$ cat src/rtl/pci_pkg.sv
// Shared types and constants for the PCI bus arbiter and its helpers.
package pci_pkg;

    typedef enum logic [1:0] {
        ST_IDLE,
        ST_GRANT,
        ST_ACTIVE,
        ST_DRAIN
    } arb_state_t;

    // PCI control lines are active-low.
    localparam logic PCI_ASSERTED   = 1'b0;
    localparam logic PCI_DEASSERTED = 1'b1;

    localparam int PCI_DEF_GNT_TIMEOUT = 16;

endpackage

$ cat src/rtl/pci_rr_picker.sv
// Circular priority encoder over active-low requests, starting at ptr.
module pci_rr_picker
    import pci_pkg::*;
#(
    parameter int N     = 4,
    parameter int PTR_W = 2
) (
    input  logic [N-1:0]     req_n,
    input  logic [PTR_W-1:0] ptr,
    output logic [PTR_W-1:0] winner,
    output logic             any_req
);

    int               w_idx_int;
    logic [PTR_W-1:0] w_idx;

    // Scan from the farthest slot back to ptr so the closest requester is written last.
    always_comb begin
        winner    = ptr;
        any_req   = 1'b0;
        w_idx_int = 0;
        w_idx     = '0;
        for (int k = N - 1; k >= 0; k--) begin
            w_idx_int = int'(ptr) + k;
            if (w_idx_int >= N) begin
                w_idx_int = w_idx_int - N;
            end
            w_idx = PTR_W'(w_idx_int);
            if (req_n[w_idx] == PCI_ASSERTED) begin
                winner  = w_idx;
                any_req = 1'b1;
            end
        end
    end

endmodule

$ cat src/rtl/pci_bus_arbiter.sv
// Round-robin PCI bus arbiter with grant timeout and bus-ownership tracking.
// Optional bus parking on an idle bus is enabled by defining PCI_ARB_PARK_EN.
module pci_bus_arbiter
    import pci_pkg::*;
#(
    parameter int N_MASTERS   = 4,
    parameter int GNT_TIMEOUT = PCI_DEF_GNT_TIMEOUT,
    parameter int PARK_MASTER = 0
) (
    input  logic                         Clock,
    input  logic                         RST,
    input  logic [N_MASTERS-1:0]         Req,
    input  logic                         Frame,
    input  logic                         Irdy,
    output logic [N_MASTERS-1:0]         Gnt,
    output logic [$clog2(N_MASTERS)-1:0] BusOwner,
    output logic                         BusIdle
);

    localparam int OWN_W = $clog2(N_MASTERS);
    localparam int TMR_W = (GNT_TIMEOUT > 1) ? $clog2(GNT_TIMEOUT) : 1;
    localparam logic [TMR_W-1:0] TMR_LAST = TMR_W'(GNT_TIMEOUT - 1);
    localparam logic [N_MASTERS-1:0] GNT_NONE = '1;

    arb_state_t            r_state;
    arb_state_t            w_state_nxt;
    logic [N_MASTERS-1:0]  r_gnt;
    logic [N_MASTERS-1:0]  w_gnt_nxt;
    logic [OWN_W-1:0]      r_owner;
    logic [OWN_W-1:0]      w_owner_nxt;
    logic [OWN_W-1:0]      r_ptr;
    logic [OWN_W-1:0]      w_ptr_nxt;
    logic [TMR_W-1:0]      r_timer;
    logic [TMR_W-1:0]      w_timer_nxt;
    logic                  r_idle;

    logic                  w_idle_now;
    logic [OWN_W-1:0]      w_winner;
    logic                  w_any_req;
    logic                  w_own_req;
    logic                  w_other_req;
    logic [N_MASTERS-1:0]  w_owner_mask;

    function automatic logic [N_MASTERS-1:0] gnt_for(input logic [OWN_W-1:0] idx);
        return ~(N_MASTERS'(1) << idx);
    endfunction

    pci_rr_picker #(
        .N     (N_MASTERS),
        .PTR_W (OWN_W)
    ) u_picker (
        .req_n   (Req),
        .ptr     (r_ptr),
        .winner  (w_winner),
        .any_req (w_any_req)
    );

    assign w_idle_now   = (Frame == PCI_DEASSERTED) && (Irdy == PCI_DEASSERTED);
    assign w_owner_mask = N_MASTERS'(1) << r_owner;
    assign w_own_req    = (Req[r_owner] == PCI_ASSERTED);
    // Masking the owner's bit high leaves only competing requests low.
    assign w_other_req  = |(~(Req | w_owner_mask));

`ifdef PCI_ARB_PARK_EN
    logic w_parked;
    assign w_parked = (r_gnt != GNT_NONE);
`endif

    always_comb begin
        w_state_nxt = r_state;
        w_gnt_nxt   = r_gnt;
        w_owner_nxt = r_owner;
        w_ptr_nxt   = r_ptr;
        w_timer_nxt = r_timer;

        unique case (r_state)
            ST_IDLE: begin
`ifdef PCI_ARB_PARK_EN
                if (w_parked && Frame == PCI_ASSERTED) begin
                    w_state_nxt = ST_ACTIVE;
                end else if (w_any_req && w_parked) begin
                    // Unpark first so the new winner gets a turnaround cycle.
                    w_gnt_nxt = GNT_NONE;
                end else if (w_any_req) begin
                    w_gnt_nxt   = gnt_for(w_winner);
                    w_owner_nxt = w_winner;
                    w_timer_nxt = '0;
                    w_ptr_nxt   = (w_winner == OWN_W'(N_MASTERS - 1)) ? '0 : w_winner + 1'b1;
                    w_state_nxt = ST_GRANT;
                end else if (w_idle_now) begin
                    w_gnt_nxt   = gnt_for(OWN_W'(PARK_MASTER));
                    w_owner_nxt = OWN_W'(PARK_MASTER);
                end
`else
                if (w_any_req) begin
                    w_gnt_nxt   = gnt_for(w_winner);
                    w_owner_nxt = w_winner;
                    w_timer_nxt = '0;
                    w_ptr_nxt   = (w_winner == OWN_W'(N_MASTERS - 1)) ? '0 : w_winner + 1'b1;
                    w_state_nxt = ST_GRANT;
                end else begin
                    w_gnt_nxt = GNT_NONE;
                end
`endif
            end
            ST_GRANT: begin
                if (Frame == PCI_ASSERTED) begin
                    w_state_nxt = ST_ACTIVE;
                end else if (!w_own_req) begin
                    w_gnt_nxt   = GNT_NONE;
                    w_state_nxt = ST_IDLE;
                end else if (r_timer == TMR_LAST && w_idle_now) begin
                    w_gnt_nxt   = GNT_NONE;
                    w_state_nxt = ST_IDLE;
                end else if (r_timer != TMR_LAST) begin
                    w_timer_nxt = r_timer + 1'b1;
                end
            end
            ST_ACTIVE: begin
                if (w_other_req || !w_own_req) begin
                    w_gnt_nxt   = GNT_NONE;
                    w_state_nxt = ST_DRAIN;
                end
            end
            ST_DRAIN: begin
                w_gnt_nxt = GNT_NONE;
                if (w_idle_now) begin
                    w_state_nxt = ST_IDLE;
                end
            end
            default: begin
                w_gnt_nxt   = GNT_NONE;
                w_state_nxt = ST_IDLE;
            end
        endcase
    end

    always_ff @(posedge Clock) begin
        if (RST) begin
            r_state <= ST_IDLE;
            r_gnt   <= GNT_NONE;
            r_owner <= '0;
            r_ptr   <= '0;
            r_timer <= '0;
            r_idle  <= 1'b1;
        end else begin
            r_state <= w_state_nxt;
            r_gnt   <= w_gnt_nxt;
            r_owner <= w_owner_nxt;
            r_ptr   <= w_ptr_nxt;
            r_timer <= w_timer_nxt;
            r_idle  <= w_idle_now;
        end
    end

    assign Gnt      = r_gnt;
    assign BusOwner = r_owner;
    assign BusIdle  = r_idle;

    a_park_idx: assert property (@(posedge Clock) PARK_MASTER < N_MASTERS);

    a_one_gnt: assert property (@(posedge Clock) disable iff (RST)
        $countones(~Gnt) <= 1);

    // A grant may only move to another master through an all-deasserted cycle.
    a_dead_cycle: assert property (@(posedge Clock) disable iff (RST)
        (Gnt != GNT_NONE && $past(Gnt) != GNT_NONE) |-> (Gnt == $past(Gnt)));

endmodule

$ cat config.mk
export PLATFORM = asap7
export DESIGN_NAME = pci_bus_arbiter
export DESIGN_NICKNAME = d
export VERILOG_FILES = /design/src/rtl/pci_pkg.sv /design/src/rtl/pci_rr_picker.sv /design/src/rtl/pci_bus_arbiter.sv
export SDC_FILE = /design/constraint.sdc
export NUM_CORES = 1
export LEC_CHECK = 0
export ABC_AREA = 1
export BUFFER_PORTS_ARGS = -buffer_cell BUFx2_ASAP7_75t_R
export CAP_MARGIN = 20
export CORE_ASPECT_RATIO = 1.75
export CORE_MARGIN = 1
export CORE_UTILIZATION = 25
export CORNER = TC
export DETAILED_ROUTE_END_ITERATION = 10
export GPL_ROUTABILITY_DRIVEN = 0
export MAX_ROUTING_LAYER = M5
export PLACE_DENSITY = 0.39
export RECOVER_POWER = 25
export SYNTH_ARGS = -nofsm -noshare
export SYNTH_HDL_FRONTEND = slang
export SYNTH_HIERARCHICAL = 1
export SYNTH_MINIMUM_KEEP_SIZE = 0
export SYNTH_SLANG_ARGS = --single-unit
$ cat constraint.sdc
# times in ps, capacitances in fF
create_clock -name Clock -period 390 [get_ports Clock]
set_input_delay 39 -clock Clock [delete_from_list [all_inputs] [get_ports Clock]]
set_output_delay 39 -clock Clock [all_outputs]
set_load 5 [all_outputs]
# Word level (Yosys, flattened, before mapping)
# Cells that the tools add are included.
# word_totals
ff_bits	15
inputBits	8
out_inout_bits	7
word_cells	96
# op_classes
n_addsub	9
magnitude_cmp	9
n_eq_ne	15
shift	2
n_mux	42
bitwise_logic	3
n_reduce_logical	10
# ops
operator	n
two-way mux 4 bit	10
two-way mux 2 bit	15
one-hot mux 4 bit (4 select lines)	1
< comparator 2 x 3 -> 1 bit (second input constant)	5
!= test 2 bit (second input constant)	6
binary-select mux 1 bit (select 2 bit)	5
greater-or-equal comparator 3 bit (second input constant)	3
two-way mux 1 bit	9
!= test 4 bit (second input constant)	2
NOT 4 bit	2
one-hot mux 2 bit (4 select lines)	1
one-hot mux 4 bit (2 select lines)	1
<< shifter 1 x 2 -> 4 bit (first input constant)	2
subtractor 2 x 1 -> 2 bit (second input constant)	4
adder 2 x 2 -> 3 bit (second input constant)	2
equality test 2 bit (second input constant)	3
AND reduction 6 bit	1
adder 4 x 1 -> 4 bit (second input constant)	1
equality test 4 bit (second input constant)	1
bitwise OR 4 bit	1
AND reduction 4 bit	1
OR reduction 4 bit	1
adder 2 x 1 -> 3 bit (second input constant)	1
greater-or-equal comparator 2 x 3 -> 1 bit (second input constant)	1
other kinds (10)	11

# Depth between registers and ports, before layout
# Gate-level depths: netlist of run 1.
# logic_depth
depth_word	13
mapped_depth	16
ltp_nobuf	15

# Hierarchy
# The synthesis of run 1 kept the hierarchy.
# modules_own_cells
mod	n_inst	cells_each	area_per_inst_um2	seq_area_each_um2
pci_bus_arbiter	1	143	16.271	4.374
pci_rr_picker	1	50	5.118	0.000

# Worst setup path before layout of run 1
# No wires, ideal clock.
# synth_path
path_type	register to register
start	register r_ptr[0]
end	register r_timer[0]
setup_ps	21.6
t_arrival_ps	329.3
t_required_ps	368.4
slack_ps	39.1
stages_incl_launch_ff	14
synth_period_minus_slack_ps	350.9
path_cell_list	DFFHQNx1 -> INVx1 -> BUFx12f -> XOR2x2 -> OAI21x1 -> OAI21x1 -> OAI21x1 -> OR3x1 -> INVx1 -> AND3x1 -> NOR2x1 -> INVx1 -> OAI21x1 -> AOI21x1
# synth_between
elab_chain_cells	11
# synth_rtl
item	line	text
start, declared	pci_bus_arbiter.sv:31	logic [OWN_W-1:0] r_ptr;
start signal, assigned	pci_bus_arbiter.sv:150	r_ptr <= w_ptr_nxt;
adder 2 x 2 -> 3 bit	pci_rr_picker.sv:24	w_idx_int = int'(ptr) + k;
greater-or-equal comparator 3 bit / subtractor 2 x 1 -> 2 bit (equally long branches)	pci_rr_picker.sv:25, pci_rr_picker.sv:26	
two-way mux 2 bit	pci_rr_picker.sv:25	if (w_idx_int >= N) begin
binary-select mux 1 bit (select 2 bit)	pci_rr_picker.sv:29	if (req_n[w_idx] == PCI_ASSERTED) begin
two-way mux 1 bit (implied by the code)	pci_rr_picker.sv:29	
two-way mux 1 bit (3 in a row)	pci_rr_picker.sv:29	
two-way mux 1 bit (*)	pci_rr_picker.sv:29	
named net w_any_req	pci_bus_arbiter.sv:39	logic w_any_req;
!= test 2 x 1 -> 1 bit (no line) (*)	-	
AND reduction 6 bit (no line) (*)	-	
end signal, assigned	pci_bus_arbiter.sv:151	r_timer <= w_timer_nxt;
end, declared	pci_bus_arbiter.sv:33	logic [TMR_W-1:0] r_timer;
# The timed path passes the listed nets; every way through them passes the cells marked *. The select of a mux whose other input is x is not followed.
# A chain may end at the register's enable or synchronous reset.

# Final worst setup path of run 1
# layout_path
start	register r_ptr[1]
end	register r_state[0]
# layout_between
elab_chain_cells	11
# layout_rtl
item	line	text
adder 2 x 2 -> 3 bit	pci_rr_picker.sv:24	
greater-or-equal comparator 3 bit / subtractor 2 x 1 -> 2 bit (equally long branches)	pci_rr_picker.sv:25, pci_rr_picker.sv:26	
two-way mux 2 bit	pci_rr_picker.sv:25	
binary-select mux 1 bit (select 2 bit)	pci_rr_picker.sv:29	
two-way mux 1 bit (implied by the code)	pci_rr_picker.sv:29	
two-way mux 1 bit (3 in a row)	pci_rr_picker.sv:29	
two-way mux 1 bit (*)	pci_rr_picker.sv:29	
named net w_any_req	pci_bus_arbiter.sv:39	
!= test 2 x 1 -> 1 bit (no line) (*)	-	
AND reduction 4 bit (no line) (*)	-	
end signal, assigned	pci_bus_arbiter.sv:147	r_state <= w_state_nxt;
end, declared	pci_bus_arbiter.sv:25	arb_state_t r_state;
# Marked as above.

==> results of run 1 <==
==> cells in the mapped netlist (5+ instances only) <==
| master | number |
|---|---|
| DFFHQNx1 | 15 |
| NOR2x1 | 21 |
| OA211x2 | 5 |
| AND3x1 | 6 |
| OR3x1 | 5 |
| NAND3x1 | 6 |
| AOI21x1 | 25 |
| AND2x2 | 8 |
| OAI21x1 | 20 |
| NAND2x1 | 21 |
| AO21x1 | 5 |
| INVx1 | 32 |
==> through the flow <==
step                instance area, µm²   util
floorplan                         21.4      -
global placement                  24.4  0.288
detailed placement                24.4  0.288
finish                            24.9  0.295
global route                      24.9  0.295
CTS                               24.9  0.294
==> worst register-to-register path: stages, from the launching register on <==
cell      delay (ps)
DFFHQNx1          52
INVx1             26
XOR2x2            59
OAI21x1           22
OAI21x1           13
OAI21x1           18
OR3x1             36
INVx1             15
AND3x1            32
NOR2x1            20
INVx1             16
AOI21x1           17
NAND3x1           19
AOI21x1           13
==> registers in the layout, indices dropped and copies added, names as in the netlist <==
signal    cells
BusOwner      2
r_state       2
BusIdle       1
Gnt           4
r_ptr         2
r_timer       4
==> cell usage in the layout (no fill, tap or decap), drive strengths merged, types with 6 or more instances in the layout <==
| cell type | instances |
|---|---|
| AND2 | 8 |
| AND3 | 6 |
| AOI21 | 25 |
| BUF | 20 |
| DFFHQN | 15 |
| INV | 37 |
| NAND2 | 25 |
| NAND3 | 6 |
| NOR2 | 23 |
| OAI21 | 20 |
==> worst paths after layout <==
| check | cells past startpoint | end | from |
|---|---|---|---|
| worst min register to register | 1 | r_timer[3] | r_timer[3] |
| worst max register to register | 13 | r_state[0] | r_ptr[1] |
| worst min-delay path | 2 | r_timer[2] | RST |
| worst max-delay path | 13 | r_state[0] | r_ptr[1] |
==> what timing repair did <==
item | 4_1_cts | 5_1_grt
gates resized for setup | 0 | 2
setup endpoints to repair | 0 | 5
setup buffers | 0 | 0
hold buffers | 0 | 0
hold endpoints to repair | 0 | 0
==> logic make-up after synthesis <==
| family | Yosys count |
|---|---|
| buffers and inverters | 42 |
| AND/OR/NAND/NOR | 78 |
| AO/OA/AOI/OAI | 55 |
| flip-flops | 15 |
| XOR/XNOR | 3 |
==> metal layers <==
layer / vias to the layer above / share of wire / global-route usage / routed length, µm
M1: 645 / - / - / -
M2: 797 / 0.35 / 0.0806 / 149
M3: 24 / 0.59 / 0.109 / 254
M4: 12 / 0.014 / 0.00461 / 6
M5: 0 / 0.040 / 0.0235 / 17
M6: 0 / 0 / - / 0
M7: - / 0 / - / 0
==> power groups by stage <==
stage                     registers (mW)  clock network (mW)  logic [mW]
after detailed placement          0.0917                   0       0.294
after CTS                         0.0896              0.0427       0.295
after floorplan                   0.0806                   0       0.279
after global placement            0.0918                   0       0.296
after global routing              0.0909              0.0446       0.308
final                             0.0898              0.0416       0.291
==> final cells by class <==
cell class	count	area (µm²)
Tap cell	90	2.62
Inverter	37	1.87
Multi-Input combinational cell	136	14.4
Sequential cell	15	4.37
Fill cell	433	59.7
Timing Repair Buffer	16	1.20
Clock buffer	4	0.510
==> flow_metrics.py, run 1 <==
metrics = {
    "critical_path": {
        "critPathMaxFanout": 6,
        "crit_slowest_cell": "XOR2x2",
        "setup.worst_path.start_class": "flip-flop",
        "end_kind": "flip-flop",
        "regToRegSetupSlack_ps": 26,
        "crit_buf_inv": 3,
        "slowest_delay_ps": 58,
        "crit_chain": "INVx1, XOR2x2, OAI21x1, OAI21x1, OAI21x1, OR3x1, INVx1, AND3x1, NOR2x1, INVx1, AOI21x1, NAND3x1, AOI21x1",
        "required_ps": 435,
        "cp_data_arrival_time_ps": 409,
        "crit_type": "reg -> reg",
        "path_delay_family": "simple AND/OR/NAND/NOR gates",
    },
    "grt": {
        "grt_max_degree": 13,
        "grt_pass1_vias": 1506,
        "grt_first_pass_wirelength_um": 708,
        "grtUsageTotal": 0.0596,
        "grt_overflow": 0,
    },
    "route": {
        "post-route-drc-count": 0,
        "vias": 1478,
        "via_per_inst": 4.96,
        "final_antenna_net_count": 0,
        "drtPass1Iterations": 2,
        "wl_um": 427,
        "drt-initial-drc-count": 4,
        "wl_per_cell_um": 1.43,
    },
    "yosys": {
        "synth_compound_area_frac": 0.293,
        "synth_xor_area_frac": 0.0225,
        "synth_seq_cells": 15,
        "synth_adder_area_share": 0,
        "synth-main-ff-cell": "DFFHQNx1",
        "synth-simple-area-share": 0.357,
        "mappedNetlistArea_um2": 21.4,
        "syn-num-nets": 201,
        "synth.area.top_cells": "DFFHQNx1 (20%), AOI21x1 (14%), OAI21x1 (11%)",
        "synth_top_area_share": 0.204,
        "synth_comb_area_leader": "simple AND/OR/NAND/NOR gates",
        "yosys.area.top_type": "DFFHQNx1",
        "synthArstFlopShare": 0,
        "ys_types": 26,
        "yosysWarnings": 33,
        "syn_inst": 193,
        "yosysSeqAreaShare": 0.204,
        "avgSynthCellArea_um2": 0.111,
    },
    "floorplanning": {
        "start_util": 0.253,
        "die_height_um": 14.2,
        "die_x_um": 8.99,
        "rows": 45,
        "ios": 15,
        "die-area_um2": 128,
        "core_area_um2": 84.6,
    },
    "placed_design": {
        "pre_cts_ws_ps": 12.3,
        "port_buffers": 14,
        "hpwlAfterDp_um": 368,
        "placed_cells": 294,
    },
    "clock_tree": {
        "numCtsBuffers": 3,
        "htreeDepth": 1,
        "clkTransAtPathRegs_ps": 21,
        "clockBufferDepth": 2,
        "tritoncts": "built",
        "cts_root_buf": "BUFx4",
        "insertion_delay_ps": 52,
        "tritoncts_num_sinks": 15,
    },
    "worst_hold_path": {
        "min_path_type": "in -> reg",
    },
    "power": {
        "p_clk_frac": 0.098,
        "ir_drop_uv": 2630,
        "switching_share": 0.524,
        "p_per_area_mw_per_mm2": 16900,
        "power_mw": 0.422,
        "p_leak_nw": 18.1,
        "internal_power_mw": 0.201,
        "combPwrFrac": 0.689,
        "switchingPower_mw": 0.221,
        "seqPwrFrac": 0.213,
    },
    "outcome": {
        "outcome": "finished, final reports clean",
    },
    "timing": {
        "setup_viol": 0,
        "max_slew_margin": 0.661,
        "setup_tns_ps": 0,
        "fin_crit_sh": 0.932,
        "worst_slew_pin_slew_ps": 108,
        "hold_violations": 0,
        "final.setup.worst_slack_ps": 26.3,
        "finalCriticalPeriod_ps": 364,
        "rsz0062_at_grt": "false",
        "whs_ps": 23.0,
        "maxSlewViolCount": 0,
        "clock_skew_ps": 2.79,
        "max_freq_ghz": 2.75,
    },
    "cells_and_area": {
        "drive_gt1_frac": 0.255,
        "fin_nets": 217,
        "syn2layout_area_growth_pct": 16.6,
        "antennaDiodeCount": 0,
        "final_cells": 298,
    },
    "flow_run": {
        "cap_violations": 0,
    },
}
Power figures use the tool's default switching activity.
==> run 2: changes to the inputs <==
--- a/config.mk
+++ b/config.mk
@@ -6,16 +6,16 @@
 export NUM_CORES = 1
 export LEC_CHECK = 0
 export ABC_AREA = 1
-export BUFFER_PORTS_ARGS = -buffer_cell BUFx2_ASAP7_75t_R
 export CAP_MARGIN = 20
 export CORE_ASPECT_RATIO = 1.75
 export CORE_MARGIN = 1
 export CORE_UTILIZATION = 25
 export CORNER = TC
 export DETAILED_ROUTE_END_ITERATION = 10
+export DONT_BUFFER_PORTS = 1
 export GPL_ROUTABILITY_DRIVEN = 0
 export MAX_ROUTING_LAYER = M5
-export PLACE_DENSITY = 0.39
+export PLACE_DENSITY = 0.38
 export RECOVER_POWER = 25
 export SYNTH_ARGS = -nofsm -noshare
 export SYNTH_HDL_FRONTEND = slang
==> flow_metrics.py, run 2 (same netlist as run 1, synthesis figures left out) <==
metrics = {
    "outcome": {
        "outcome": "finished, final reports clean",
    },
    "route": {
        "via_per_inst": 4.86,
        "vias": 1396,
        "final_antenna_net_count": 0,
        "wl_um": 437,
        "wl_per_cell_um": 1.52,
        "post-route-drc-count": 0,
        "drt-initial-drc-count": 15,
        "drtPass1Iterations": 3,
    },
    "critical_path": {
        "crit_type": "reg -> reg",
        "slowest_delay_ps": 55,
        "crit_buf_inv": 4,
        "crit_slowest_cell": "DFFHQNx1",
        "cp_data_arrival_time_ps": 410,
        "crit_chain": "INVx2, BUFx3, XNOR2x2, OAI21x1, NAND2x1, OAI21x1, OR3x1, INVx1, AND3x1, NOR2x1, INVx1, OR3x1, AOI21x1",
        "end_kind": "flip-flop",
        "regToRegSetupSlack_ps": 25,
        "reg2reg_from": "r_ptr[0]",
        "path_delay_family": "simple AND/OR/NAND/NOR gates",
        "crit_start": "r_ptr[0]",
        "critPathMaxFanout": 7,
        "setup.worst_path.start_class": "flip-flop",
        "required_ps": 435,
    },
    "timing": {
        "worst_slew_pin_slew_ps": 109,
        "max_slew_margin": 0.659,
        "finalCriticalPeriod_ps": 365,
        "maxSlewViolCount": 0,
        "setup_tns_ps": 0,
        "final.setup.worst_slack_ps": 25.1,
        "clock_skew_ps": 2.28,
        "hold_violations": 0,
        "setup_viol": 0,
        "fin_crit_sh": 0.936,
        "rsz0062_at_grt": "false",
        "max_freq_ghz": 2.74,
    },
    "clock_tree": {
        "htreeDepth": 1,
        "clockBufferDepth": 2,
        "numCtsBuffers": 3,
        "clkTransAtPathRegs_ps": 19,
        "tritoncts_num_sinks": 15,
        "cts_setup_buffers": 0,
        "insertion_delay_ps": 51,
        "tritoncts": "built",
        "cts_root_buf": "BUFx4",
    },
    "grt": {
        "grt_overflow": 0,
        "grt_max_degree": 11,
        "grt_pass1_vias": 1417,
        "grt_first_pass_wirelength_um": 702,
        "grtUsageTotal": 0.0606,
    },
    "placed_design": {
        "port_buffers": 0,
        "pre_cts_ws_ps": 8.63,
        "hpwlAfterDp_um": 378,
        "placed_cells": 282,
    },
    "floorplanning": {
        "die-area_um2": 128,
        "core_area_um2": 84.6,
        "start_util": 0.253,
        "ios": 15,
        "die_x_um": 8.99,
        "die_height_um": 14.2,
        "rows": 45,
    },
    "power": {
        "ir_drop_uv": 1940,
        "p_per_area_mw_per_mm2": 16900,
        "p_leak_nw": 17.0,
    },
    "cells_and_area": {
        "syn2layout_area_growth_pct": 12.3,
        "mostFrequentLayoutCells": "INVx1 (31), AOI21x1 (25), NOR2x1 (21), NAND2x1 (21), OAI21x1 (20)",
        "drive_gt1_frac": 0.208,
        "fillers": 448,
        "final_common_cell": "INVx1",
        "final_cells": 287,
        "fin_nets": 206,
        "antennaDiodeCount": 0,
    },
    "worst_hold_path": {
        "hp-start": "RST",
        "min_path_type": "in -> reg",
    },
    "flow_run": {
        "cap_violations": 0,
    },
}
## run 2: cell types whose count changed in the layout (fill, tap and decap cells not counted)
cell    change
BUFx2      -12
BUFx3       +2
BUFx10      -1
INVx1       +1
INVx2       -1
## run 2: final timing paths
path | end | cells past startpoint
setup / recovery | r_timer[2] | 13
hold / removal | BusIdle | 3
setup reg to reg | r_timer[2] | 13
hold reg to reg | r_timer[3] | 1
## run 2: per-stage QoR
step	instance area [µm²]	power, mW	utilization	hold slack, ps
finish	24.0	0.406	0.284	11.9
global route	24.0	0.425	0.284	12.7
CTS	24.0	0.411	0.284	11.1
detailed placement	23.6	0.378	0.278	37.4
global placement	23.6	0.380	0.278	37.2
floorplan	21.4	0.359	-	53.4
## run 2: power by group
part / total [mW] / internal (mW) / leakage (nW) / switching (mW)
clock: 0.0320 / 0.0164 / 0.426 / 0.0156
sequential: 0.0898 / 0.0717 / 3.35 / 0.0180
combinational: 0.284 / 0.101 / 13.2 / 0.183
## run 2: cell type report
type | count | area [µm²] | share of cell area
repair buffers | 5 | 0.423 | 0.0176
clock buffers | 4 | 0.379 | 0.0158
inverters | 37 | 1.85 | 0.0771
multi-input cells | 136 | 14.4 | 0.598
well taps | 90 | 2.62 | 0.109
flip-flops and latches | 15 | 4.37 | 0.182
## run 2: timing repair
item	CTS	global route
resized for setup	0	1
setup endpoints to repair	0	8
hold endpoints to repair	10	0
hold buffers	1	0
## run 2: worst register-to-register path, stage delays in order, from the launching register on
cell,delay (ps)
DFFHQNx1,55
INVx2,21
BUFx3,32
XNOR2x2,38
OAI21x1,15
NAND2x1,15
OAI21x1,15
OR3x1,36
INVx1,15
AND3x1,32
NOR2x1,15
INVx1,31
OR3x1,29
AOI21x1,10
## run 2: per-layer routing
metal | GRT usage | routed length [µm] | part of all wire
M2 | 0.0784 | 144 | 0.33
M3 | 0.111 | 254 | 0.58
M7 | - | 0 | 0
M5 | 0.0221 | 17 | 0.039
M4 | 0.0112 | 20 | 0.046
M6 | - | 0 | 0
==> run 3: changes to the inputs <==
--- a/config.mk
+++ b/config.mk
@@ -14,6 +14,7 @@
 export DETAILED_ROUTE_END_ITERATION = 10
 export DONT_BUFFER_PORTS = 1
 export GPL_ROUTABILITY_DRIVEN = 0
+export GPL_TIMING_DRIVEN = 0
 export MAX_ROUTING_LAYER = M5
 export PLACE_DENSITY = 0.38
 export RECOVER_POWER = 25
==> constraint.sdc (replaced) <==
# times in ps, capacitances in fF
create_clock -name Clock -period 390 [get_ports Clock]
set_input_delay 19.5 -clock Clock [delete_from_list [all_inputs] [get_ports Clock]]
set_output_delay 19.5 -clock Clock [all_outputs]
set_load 5 [all_outputs]
==> flow_metrics.py, run 3 (same netlist as run 1, synthesis figures left out) <==
metrics = {
    "critical_path": {
        "rr_worst_depth": 16,
        "crit_start": "r_ptr[0]",
        "crit_path_frequent_cell": "INVx1",
        "r2r_end": "r_state[1]",
        "critPathMaxFanout": 10,
        "cp-endpoint": "r_state[1]",
        "worst-path-stages": 16,
        "crit_chain": "INVx1, BUFx12f, INVx5, NOR2x2, NOR2x2, INVx2, OAI21x1, OAI21x1, OR3x1, INVx1, AND3x1, NOR2x1, INVx1, AOI21x1, NAND3x1, AOI21x1",
        "required_ps": 436,
        "regToRegSetupSlack_ps": 27,
        "crit_buf_inv": 6,
        "end_kind": "flip-flop",
        "crit_slowest_cell": "DFFHQNx1",
        "reg2reg_from": "r_ptr[0]",
        "slowest_delay_ps": 51,
        "cp_data_arrival_time_ps": 409,
        "crit_type": "reg -> reg",
        "setup.worst_path.start_class": "flip-flop",
        "path_delay_family": "simple AND/OR/NAND/NOR gates",
    },
    "worst_hold_path": {
        "min_path_type": "in -> reg",
    },
    "timing": {
        "final.setup.worst_slack_ps": 26.7,
        "setup_tns_ps": 0,
        "max_freq_ghz": 2.75,
        "finalCriticalPeriod_ps": 363,
        "worst_slew_pin_slew_ps": 70.6,
        "hold_violations": 0,
        "clock_skew_ps": 2.74,
        "setup_viol": 0,
        "max_slew_margin": 0.779,
        "fin_crit_sh": 0.932,
        "rsz0062_at_grt": "false",
        "maxSlewViolCount": 0,
    },
    "route": {
        "m3_length_um": 244,
        "post-route-drc-count": 0,
        "drtPass1Iterations": 3,
        "m2Wirelength_um": 144,
        "final_antenna_net_count": 0,
        "wl_m4_um": 25,
        "wl_per_cell_um": 1.48,
        "via_per_inst": 4.89,
        "wl_um": 431,
        "drt-initial-drc-count": 22,
        "vias": 1423,
    },
    "placed_design": {
        "placed_cell_area_um2": 24.0,
        "pre_cts_ws_ps": 8.00,
        "hpwlAfterDp_um": 362,
        "port_buffers": 0,
        "placed_cells": 283,
    },
    "outcome": {
        "outcome": "finished, final reports clean",
    },
    "power": {
        "p_per_area_mw_per_mm2": 16900,
        "p_leak_nw": 18.2,
        "ir_drop_uv": 2200,
        "power_mw": 0.419,
    },
    "grt": {
        "grt_max_degree": 11,
        "grt_first_pass_wirelength_um": 726,
        "grtUsageTotal": 0.0613,
        "grt_pass1_vias": 1481,
        "grt_overflow": 0,
    },
    "floorplanning": {
        "die-area_um2": 128,
        "core_area_um2": 84.6,
        "rows": 45,
        "die_x_um": 8.99,
        "ios": 15,
        "start_util": 0.253,
        "die_height_um": 14.2,
    },
    "cells_and_area": {
        "mostFrequentLayoutCells": "INVx1 (30), AOI21x1 (25), NAND2x1 (21)",
        "drive_gt1_frac": 0.234,
        "design_area_um2": 24.8,
        "fin_nets": 210,
        "antennaDiodeCount": 0,
        "multi_input_area_um2": 14.4,
        "syn2layout_area_growth_pct": 15.9,
        "final_cells": 291,
        "fillers": 450,
        "final_common_cell": "INVx1",
        "register_area_um2": 4.37,
    },
    "flow_run": {
        "cap_violations": 0,
    },
    "clock_tree": {
        "tritoncts": "built",
        "cts_root_buf": "BUFx4",
        "numCtsBuffers": 3,
        "clkTransAtPathRegs_ps": 19,
        "tritoncts_num_sinks": 15,
        "clockBufferDepth": 2,
        "htreeDepth": 1,
        "insertion_delay_ps": 52,
    },
}
run 3: through the flow:
| stage | hold slack [ps] | util |
|---|---|---|
| 3_3_place_gp | 49.0 | 0.284 |
| 2_1_floorplan | 43.2 | - |
| 5_1_grt | 14.0 | 0.293 |
| 3_5_place_dp | 49.7 | 0.284 |
| 4_1_cts | 13.0 | 0.291 |
| 6_report | 14.1 | 0.293 |
run 3: metal layers:
layer  global-route usage  share of wire
M2                 0.0822           0.33
M3                  0.109           0.57
M4                 0.0128          0.058
M5                 0.0221          0.039
M6                      -              0
M7                      -              0
run 3: where the power goes:
part | switching (mW) | internal (mW)
Clock | 0.0161 | 0.0164
Sequential | 0.00762 | 0.0716
Combinational | 0.196 | 0.111
Total | 0.220 | 0.200
run 3: timing repair:
item	4_1_cts	5_1_grt
hold buffers	3	0
setup buffers	0	1
hold endpoints to repair	3	0
setup endpoints to repair	0	7
gates resized for setup	0	3
run 3: worst register-to-register path: cells and delay by family, from the launching register on:
kind	cells	stage delay (ps)
buffers and inverters	6	104
AO/OA/AOI/OAI	4	61
flip-flops	1	51
AND/OR/NAND/NOR	6	143
run 3: final cells by class:
cell class,count,area share
multi-input cells,136,0.582
flip-flops and latches,15,0.176
well taps,90,0.106
inverters,37,0.0753
plain buffers,5,0.0324
clock buffers,4,0.0153
repair buffers,4,0.0124
run 3: worst min-delay path by stage:
stage                     start        to  slack (ps)  depth (start not counted)
after global placement      RST  r_ptr[1]          49                          2
after CTS                   RST  r_ptr[1]          13                          3
final                       RST  r_ptr[1]          14                          3
after global routing        RST  r_ptr[1]          14                          3
after floorplan             RST   BusIdle          43                          3
after detailed placement    RST  r_ptr[1]          50                          2
